[config.mk]
export PLATFORM = ihp-sg13g2
export DESIGN_NAME = relprime_engine_flat
export DESIGN_NICKNAME = d
export VERILOG_FILES = /design/src/rtl/relprime_pkg.sv /design/src/rtl/relprime_if.sv /design/src/rtl/gcd_sub.sv /design/src/rtl/relprime_engine.sv /design/src/flat_wrapper.sv
export SDC_FILE = /design/constraint.sdc
export NUM_CORES = 1
export LEC_CHECK = 0
export BUFFER_PORTS_ARGS = -buffer_cell sg13g2_buf_2
export CORE_MARGIN = 24
export CORE_UTILIZATION = 35
export DETAILED_ROUTE_END_ITERATION = 16
export GPL_TIMING_DRIVEN = 0
export SKIP_CTS_REPAIR_TIMING = 1
export SLEW_MARGIN = 10
export SYNTH_ARGS = -nofsm -noshare
export SYNTH_HDL_FRONTEND = slang
export SYNTH_HIERARCHICAL = 1
export SYNTH_SLANG_ARGS = --single-unit
[constraint.sdc]
create_clock -name CLK -period 1.96 [get_ports CLK]
set_clock_uncertainty 0.2 [all_clocks]
set_input_delay 0.098 -clock CLK [delete_from_list [all_inputs] [get_ports CLK]]
set_output_delay 0.098 -clock CLK [all_outputs]
set_load 0.05 [all_outputs]
[src/rtl/relprime_pkg.sv]
// Shared types and constants for the relprime coprocessor.
package relprime_pkg;

   // Outer FSM states
   typedef enum logic [1:0] {
      IDLE,
      LOAD,
      GCD,
      DONE
   } state_t;

   localparam int unsigned DEF_WIDTH = 16;
   localparam int unsigned M_INIT    = 2;

endpackage

[src/rtl/relprime_if.sv]
// Request/result bundle between the processor and the relprime engine.
// The cycles signal exists only when RELPRIME_CYCLE_COUNT_EN is defined.
interface relprime_if
   import relprime_pkg::*;
#(
   parameter int unsigned WIDTH = DEF_WIDTH
`ifdef RELPRIME_CYCLE_COUNT_EN
   , parameter int unsigned CNT_W = 32
`endif
);

   logic             start;
   logic [WIDTH-1:0] n_in;
   logic             busy;
   logic             done;
   logic [WIDTH-1:0] out;
   logic             error;
`ifdef RELPRIME_CYCLE_COUNT_EN
   logic [CNT_W-1:0] cycles;
`endif

`ifdef RELPRIME_CYCLE_COUNT_EN
   modport master (output start, n_in, input busy, done, out, error, cycles);
   modport slave  (input start, n_in, output busy, done, out, error, cycles);
`else
   modport master (output start, n_in, input busy, done, out, error);
   modport slave  (input start, n_in, output busy, done, out, error);
`endif

endinterface

[src/rtl/gcd_sub.sv]
// Iterative subtract-based Euclid gcd. Loads a/b on go, then subtracts the
// smaller operand from the larger each cycle until they match.
module gcd_sub #(
   parameter int unsigned WIDTH = 16
) (
   input  logic             CLK,
   input  logic             reset,
   input  logic             go,
   input  logic [WIDTH-1:0] a,
   input  logic [WIDTH-1:0] b,
   output logic             done,
   output logic [WIDTH-1:0] result
);

   logic [WIDTH-1:0] a_q;
   logic [WIDTH-1:0] b_q;
   logic             active_q;
   logic             done_q;

   // Operand load, subtraction step and registered completion pulse
   always_ff @(posedge CLK) begin
      if (reset) begin
         a_q      <= '0;
         b_q      <= '0;
         active_q <= 1'b0;
         done_q   <= 1'b0;
      end else begin
         done_q <= 1'b0;
         if (go) begin
            a_q      <= a;
            b_q      <= b;
            active_q <= 1'b1;
         end else if (active_q) begin
            if (a_q == b_q) begin
               done_q   <= 1'b1;
               active_q <= 1'b0;
            end else if (a_q > b_q) begin
               a_q <= a_q - b_q;
            end else begin
               b_q <= b_q - a_q;
            end
         end
      end
   end

   assign done   = done_q;
   assign result = a_q;

endmodule

[src/rtl/relprime_engine.sv]
// relprime coprocessor: returns the smallest m >= 2 with gcd(n, m) == 1.
// Optional cycle counter enabled by defining RELPRIME_CYCLE_COUNT_EN.
module relprime_engine
   import relprime_pkg::*;
#(
   parameter int unsigned WIDTH = DEF_WIDTH
`ifdef RELPRIME_CYCLE_COUNT_EN
   , parameter int unsigned CNT_W = 32
`endif
) (
   input logic       CLK,
   input logic       reset,
   relprime_if.slave bus
);

   state_t           state;
   logic [WIDTH-1:0] n_reg;
   logic [WIDTH-1:0] m;
   logic [WIDTH-1:0] out_q;
   logic             busy_q;
   logic             done_q;
   logic             error_q;

   logic             gcd_go;
   logic             gcd_done;
   logic [WIDTH-1:0] gcd_result;

`ifdef RELPRIME_CYCLE_COUNT_EN
   logic [CNT_W-1:0] cnt;
   logic [CNT_W-1:0] cycles_q;

   function automatic logic [CNT_W-1:0] sat_inc(input logic [CNT_W-1:0] v);
      return (v == '1) ? v : v + 1'b1;
   endfunction
`endif

   assign gcd_go = (state == LOAD);

   gcd_sub #(
      .WIDTH (WIDTH)
   ) u_gcd (
      .CLK    (CLK),
      .reset  (reset),
      .go     (gcd_go),
      .a      (n_reg),
      .b      (m),
      .done   (gcd_done),
      .result (gcd_result)
   );

   // Outer FSM: steps candidate m until the gcd unit reports 1
   always_ff @(posedge CLK) begin
      if (reset) begin
         state    <= IDLE;
         n_reg    <= '0;
         m        <= '0;
         out_q    <= '0;
         busy_q   <= 1'b0;
         done_q   <= 1'b0;
         error_q  <= 1'b0;
`ifdef RELPRIME_CYCLE_COUNT_EN
         cnt      <= '0;
         cycles_q <= '0;
`endif
      end else begin
         done_q <= 1'b0;
         unique case (state)
            IDLE: begin
               if (bus.start) begin
                  n_reg   <= bus.n_in;
                  m       <= WIDTH'(M_INIT);
                  error_q <= 1'b0;
                  if (bus.n_in == '0) begin
                     // No coprime exists for zero: report at once
                     out_q   <= '0;
                     error_q <= 1'b1;
                     done_q  <= 1'b1;
                     state   <= DONE;
`ifdef RELPRIME_CYCLE_COUNT_EN
                     cycles_q <= CNT_W'(2);
`endif
                  end else begin
                     busy_q <= 1'b1;
                     state  <= LOAD;
`ifdef RELPRIME_CYCLE_COUNT_EN
                     // Counts the accepting cycle plus the first busy cycle
                     cnt <= CNT_W'(2);
`endif
                  end
               end
            end
            LOAD: begin
               state <= GCD;
`ifdef RELPRIME_CYCLE_COUNT_EN
               cnt <= sat_inc(cnt);
`endif
            end
            GCD: begin
`ifdef RELPRIME_CYCLE_COUNT_EN
               cnt <= sat_inc(cnt);
`endif
               if (gcd_done) begin
                  if (gcd_result == WIDTH'(1)) begin
                     out_q  <= m;
                     busy_q <= 1'b0;
                     done_q <= 1'b1;
                     state  <= DONE;
`ifdef RELPRIME_CYCLE_COUNT_EN
                     // Include the upcoming DONE cycle
                     cycles_q <= sat_inc(cnt);
`endif
                  end else begin
                     m     <= m + 1'b1;
                     state <= LOAD;
                  end
               end
            end
            DONE: begin
               state <= IDLE;
            end
            default: begin
               state <= IDLE;
            end
         endcase
      end
   end

   // Candidate m starts at 2 and is bounded by n+1, so it must never wrap
   m_no_wrap: assert property (@(posedge CLK) disable iff (reset)
                               (state != IDLE) |-> (m != '0));

   assign bus.busy  = busy_q;
   assign bus.done  = done_q;
   assign bus.out   = out_q;
   assign bus.error = error_q;
`ifdef RELPRIME_CYCLE_COUNT_EN
   assign bus.cycles = cycles_q;
`endif

endmodule

[src/flat_wrapper.sv]
// flat-port wrapper written by rule: the top's interface ports become plain ports
module relprime_engine_flat import relprime_pkg::*;
#(
   parameter int unsigned WIDTH = DEF_WIDTH

)
  (CLK, reset, bus_start, bus_n_in, bus_busy, bus_done, bus_out, bus_error);
  relprime_if #(.WIDTH(WIDTH)) bus_i ();
  input logic CLK;
  input logic reset;
  input wire logic [$bits(bus_i.start)-1:0] bus_start;
  input wire logic [$bits(bus_i.n_in)-1:0] bus_n_in;
  output wire logic [$bits(bus_i.busy)-1:0] bus_busy;
  output wire logic [$bits(bus_i.done)-1:0] bus_done;
  output wire logic [$bits(bus_i.out)-1:0] bus_out;
  output wire logic [$bits(bus_i.error)-1:0] bus_error;
  assign bus_i.start = bus_start;
  assign bus_i.n_in = bus_n_in;
  assign bus_busy = bus_i.busy;
  assign bus_done = bus_i.done;
  assign bus_out = bus_i.out;
  assign bus_error = bus_i.error;
  relprime_engine #(.WIDTH(WIDTH)) u_core (.CLK(CLK), .reset(reset), .bus(bus_i));
endmodule
==> results.json, run 1 <==
{
  "power.density_nw_per_um2": 412,
  "cts_root_buf": "buf_8",
  "dp_hpwl_microns": 20800,
  "slew_viol_final": 0,
  "fin_nets": 1077,
  "grt_pass1_vias": 6192,
  "cts_buffers": 17,
  "synth_cells": 782,
  "p_leak_nw": 1100,
  "area_delta_synth_final_pct": 31.8,
  "hp-class": "in -> reg",
  "route.detailed.wl_per_inst_microns": 26.4,
  "ys_top_cells_by_count": "nand2_1 (95), dfrbpq_1 (87), a21oi_1 (75)",
  "h-tree-depth": 4,
  "finalSetupViolations": 32,
  "cts_buffer_depth": 2,
  "rows": 46,
  "drive_gt1_frac": 0.171,
  "tightestPinTransition_ns": 0.290,
  "io_buffers": 37,
  "cpPeakStageDelay_ns": 0.22,
  "critPathMostFrequentCell": "buf_2",
  "grt_max_degree": 17,
  "rsz0062_at_grt": "yes",
  "whs_ns": -0.000321,
  "required_ns": 1.94,
  "critPathSlowestCell": "dfrbpq_1",
  "ys_seq_area_frac": 0.384,
  "synth.distinct_cells": 36,
  "overflow": 0,
  "post-place-cells": 946,
  "worst-setup-path-type": "reg -> reg",
  "grt_util_metal4": 0.000856,
  "synth_area_per_cell_sq_um": 14.2,
  "drtIter0Drc": 410,
  "synth_top_area_frac": 0.384,
  "final_cell_count_no_fill": 1065,
  "grt_pass1_wl_microns": 41000,
  "peakVddDrop_mv": 16.1,
  "dr_wl_metal3_microns": 12100,
  "maxCapViolCount": 0,
  "cp_data_arrival_time_ns": 2.24,
  "drv_fanout": 1,
  "die_area_sq_um": 51200,
  "preCtsSetupSlack_ns": -0.604,
  "grt_use_metal3": 0.108,
  "worstPathMaxFanout": 8,
  "synth_seq_cells": 87,
  "finalWorstSetupSlack_ns": -0.307,
  "placed_cell_area_sq_um": 12400,
  "cts.sinks": 87,
  "ys_warn_count": 5,
  "routabilityCongestion": 0.467,
  "first_pass_iters": 6,
  "core_area_sq_um": 31000,
  "die_w_microns": 226,
  "routed_wirelength_microns": 28200,
  "finalPower_mw": 6.03,
  "drc": 0,
  "fmax_mhz": 441,
  "via_count": 6651,
  "antenna_found_initial": 0,
  "crit_path_start_kind": "register",
  "die_height_microns": 226,
  "busiest_layer": "Metal2",
  "clk_pin_slew_ns": 0.03,
  "stdcell_area_sq_um": 14600,
  "end_kind": "register",
  "cts_tree": "built",
  "timing.final.crit_share": 1.16,
  "synthesis.area_sq_um": 11100,
  "outcome": "finished, violations left",
  "grt_usage": 0.0689,
  "ys.flop_type": "dfrbpq_1",
  "synth_top_area_cell": "dfrbpq_1",
  "period_needed_ns": 2.27,
  "synth.most_common_cell": "nand2_1",
  "violations": "hold timing, fanout limit, setup timing",
  "synth.area.top_cells": "dfrbpq_1 (38%), nand2_1 (6.2%), a21oi_1 (6.1%), o21ai_1 (5.5%), xnor2_1 (4.8%)",
  "path_cells": "buf_2 -> buf_2 -> xnor2_1 -> nand4_1 -> buf_2 -> and2_1 -> a22oi_1 -> nand3_1 -> buf_2 -> nand3_1 -> buf_4 -> buf_8 -> buf_16 -> buf_16 -> nor3_1 -> o21ai_1 -> and4_1",
  "hold_viol_final": 1,
  "wl_metal4_microns": 1580,
  "insertion_delay_ns": 0.30,
  "vias_per_cell": 6.25,
  "io_pins": 38,
  "antenna_cells": 0,
  "grt_use_metal2": 0.174,
  "start_util": 0.359,
  "wl_metal2_microns": 14400,
  "slew_headroom": 0.884,
  "ant_nets": 0,
  "nWellTaps": 0
}
## where the power goes
group,switching [mW],internal [mW]
sequential,0.0463,2.51
clock,0.604,1.24
combinational,0.907,0.724
## metrics by stage
step,util,TNS (ns)
6_report,0.473,-6.48
4_1_cts,0.425,-11.70
3_3_place_gp,0.390,-7.33
2_1_floorplan,-,0
3_5_place_dp,0.399,-11.16
5_1_grt,0.473,-9.73
## critical path, delay by kind of cell, from the launching register on
kind / cells / cell delay, ns
AOI/OAI and AO/OA: 2 / 0.22
xor gates and xnor gates: 1 / 0.11
buffers and inverters: 8 / 0.82
DFF: 1 / 0.22
and+or+nand+nor: 6 / 0.57
## path summary, 6_finish.rpt
| kind | start | endpoint | slack [ns] | cells after the start |
|---|---|---|---|---|
| worst max-delay path | u_core/u_gcd/result[12] | u_core/u_gcd/b_q[14] | -0.31 | 17 |
| worst min-delay path | bus_n_in[1] | u_core/bus.busy | -0.0003 | 5 |
| worst max register to register | u_core/u_gcd/result[12] | u_core/u_gcd/b_q[14] | -0.31 | 17 |
| worst min register to register | u_core/n_reg[6] | u_core/u_gcd/result[6] | 0.09 | 2 |
## cells in the final DEF, fill, tap and decap left out, types with 32 or more instances in the layout
cell type  instances
buf_1            126
nand2_1           92
tiehi             87
dfrbpq_1          83
buf_2             69
o21ai_1           67
a21oi_1           65
nand4_1           42
nand3_1           38
xnor2_1           37
inv_1             36
nor2_1            32
## metal layers
| layer | share of wire | up-vias |
|---|---|---|
| Metal1 | - | 3290 |
| Metal3 | 0.43 | 288 |
| Metal5 | 0.0010 | - |
| Metal4 | 0.056 | 4 |
| Metal2 | 0.51 | 3069 |
## area by class of cell
| cell class | count | area [sq um] |
|---|---|---|
| Buffer | 67 | 766 |
| Clock buffer | 17 | 749 |
| Clock inverter | 9 | 49.0 |
| Fill cell | 1859 | 16300 |
| Inverter | 29 | 161 |
| Multi-Input combinational cell | 595 | 6280 |
| Sequential cell | 87 | 4270 |
| Tie cell | 87 | 631 |
| Timing Repair Buffer | 174 | 1740 |
## kinds of logic (layout without fill, tap and decap cells)
group	count (synthesis)	count (layout)	synth area share
other	2	87	0.00131
AND/OR/NAND/NOR	365	365	0.309
AO/OA/AOI/OAI	172	172	0.153
flip-flops	87	87	0.384
multiplexers	7	7	0.0114
buffers and inverters	98	296	0.0751
XOR/XNOR	51	51	0.0666
Power figures use the tool's default switching activity.
==> run 2, diff against run 1 <==
--- a/config.mk
+++ b/config.mk
@@ -8,8 +8,10 @@
 export BUFFER_PORTS_ARGS = -buffer_cell sg13g2_buf_2
 export CORE_MARGIN = 24
 export CORE_UTILIZATION = 35
+export CTS_BUF_LIST = sg13g2_buf_16
 export DETAILED_ROUTE_END_ITERATION = 16
 export GPL_TIMING_DRIVEN = 0
+export MAX_ROUTING_LAYER = Metal4
 export SKIP_CTS_REPAIR_TIMING = 1
 export SLEW_MARGIN = 10
 export SYNTH_ARGS = -nofsm -noshare
==> run 2 against run 1 <==
Net effect:
- highest routed layer is now Metal4
- clock power about the same
- critical endpoint unchanged
- the run ends with fanout limit, setup timing unresolved
- hold slack improved by 0.076 ns
- non-clock buffer count is the same
- largest cell class unchanged
- largest power group unchanged
- count of clock-buffer cells in the layout did not move
==> results.json, run 2 (synthesized netlist as in run 1, its figures left out) <==
{
  "end_kind": "register",
  "die_area_sq_um": 51200,
  "r2r_cells": 16,
  "drv_fanout": 1,
  "period_needed_ns": 2.33,
  "via_count": 6655,
  "cts_buffers": 17,
  "peakVddDrop_mv": 11.3,
  "ant_nets": 0,
  "nFillCells": 1850,
  "preCtsSetupSlack_ns": -0.604,
  "worstPathMaxFanout": 8,
  "io_pins": 38,
  "slew_viol_final": 0,
  "die_w_microns": 226,
  "cts.sinks": 87,
  "first_pass_iters": 4,
  "p_leak_nw": 1100,
  "hp-class": "in -> reg",
  "io_buffers": 37,
  "slew_headroom": 0.880,
  "h-tree-depth": 4,
  "crit_path_start_kind": "register",
  "wl_metal2_microns": 14400,
  "dp_hpwl_microns": 20800,
  "area_delta_synth_final_pct": 32.7,
  "cts_buffer_depth": 2,
  "dr_wl_metal3_microns": 12200,
  "multi_input_area_sq_um": 6290,
  "clk_pin_slew_ns": 0.03,
  "start_util": 0.359,
  "vias_per_cell": 6.25,
  "r2r_slack_ns": -0.37,
  "antenna_found_initial": 0,
  "grt_pass1_wl_microns": 41000,
  "drive_gt1_frac": 0.173,
  "grt_max_degree": 17,
  "fmax_mhz": 429,
  "routabilityCongestion": 0.577,
  "grt_usage": 0.0956,
  "core_area_sq_um": 31000,
  "maxCapViolCount": 0,
  "die_height_microns": 226,
  "final_cell_mix": "buf_1 (126), nand2_1 (91), tiehi (87)",
  "worst-setup-path-type": "reg -> reg",
  "min_to": "u_core/bus.busy",
  "min_path_cells": 5,
  "cp_data_arrival_time_ns": 2.24,
  "wl_metal4_microns": 1950,
  "nWellTaps": 0,
  "required_ns": 1.87,
  "min_from": "bus_n_in[2]",
  "drtIter0Drc": 430,
  "final_common_cell": "buf_1",
  "cts_tree": "built",
  "overflow": 0,
  "insertion_delay_ns": 0.23,
  "hold_viol_final": 0,
  "cts_root_buf": "buf_16",
  "power.density_nw_per_um2": 417,
  "violations": "fanout limit, setup timing",
  "routed_wirelength_microns": 28600,
  "tightestPinTransition_ns": 0.301,
  "post-route-util": 0.476,
  "rows": 46,
  "outcome": "finished, violations left",
  "route.detailed.wl_per_inst_microns": 26.8,
  "finalSetupViolations": 32,
  "timing.final.crit_share": 1.19,
  "seq_area_sq_um": 4270,
  "fin_nets": 1077,
  "rr_startpoint": "u_core/u_gcd/b_q[13]",
  "grt_pass1_vias": 6233,
  "rsz0062_at_grt": "yes",
  "stdcell_area_sq_um": 14700,
  "antenna_cells": 0,
  "rr_endpoint": "u_core/u_gcd/b_q[14]",
  "placed_cell_area_sq_um": 12400,
  "finalWorstSetupSlack_ns": -0.372,
  "drc": 0
}
-- run 2: critical path, stage by stage (launching register included) --
cell,delay [ns]
dfrbpq_1,0.19
buf_8,0.08
nor2b_2,0.11
o21ai_1,0.09
o21ai_1,0.27
and2_1,0.17
nand4_1,0.15
nand3_1,0.08
buf_2,0.10
nand3_1,0.10
buf_4,0.12
buf_8,0.08
buf_16,0.07
buf_16,0.07
nor3_1,0.12
o21ai_1,0.09
and4_1,0.11
-- run 2: how the worst max path moves through the flow --
stage,start,end,slack (ns),cells after the start
2_1_floorplan,u_core/u_gcd/result[4],u_core/u_gcd/result[7],0.03,15
3_3_place_gp,u_core/u_gcd/result[4],u_core/u_gcd/result[7],-0.36,15
3_5_place_dp,u_core/u_gcd/result[12],u_core/u_gcd/result[7],-0.60,14
4_1_cts,u_core/u_gcd/result[12],u_core/u_gcd/result[7],-0.61,14
5_1_grt,u_core/u_gcd/result[5],u_core/u_gcd/result[13],-0.41,14
6_report,u_core/u_gcd/b_q[13],u_core/u_gcd/b_q[14],-0.37,16
-- run 2: layer usage --
metal   GRT usage  part of all wire
Metal5          -                 0
Metal3      0.108              0.43
Metal4          0             0.068
Metal2      0.175              0.50
-- run 2: final cells by class --
class / count / share of cell area
plain buffers: 65 / 0.0509
clock buffers: 17 / 0.0523
clock inverters: 9 / 0.00332
inverters: 29 / 0.0108
multi-input cells: 595 / 0.427
flip-flops and latches: 87 / 0.290
tie cells: 87 / 0.0428
repair buffers: 176 / 0.123
-- run 2: power breakdown --
group          total, mW  switching [mW]  internal [mW]
sequential          2.56          0.0479           2.52
combinational       1.71           0.929          0.786
clock               1.87           0.610           1.26
-- run 2: through the flow --
step	TNS (ns)	total power, mW	hold WS [ns]	cells
floorplan	0	3.45	0.00376	867
global placement	-7.33	3.71	0.0775	904
global route	-10.76	6.38	0.0819	1065
detailed placement	-11.16	3.76	0.0821	946
finish	-6.98	6.15	0.0754	1065
CTS	-11.62	5.65	-0.166	972
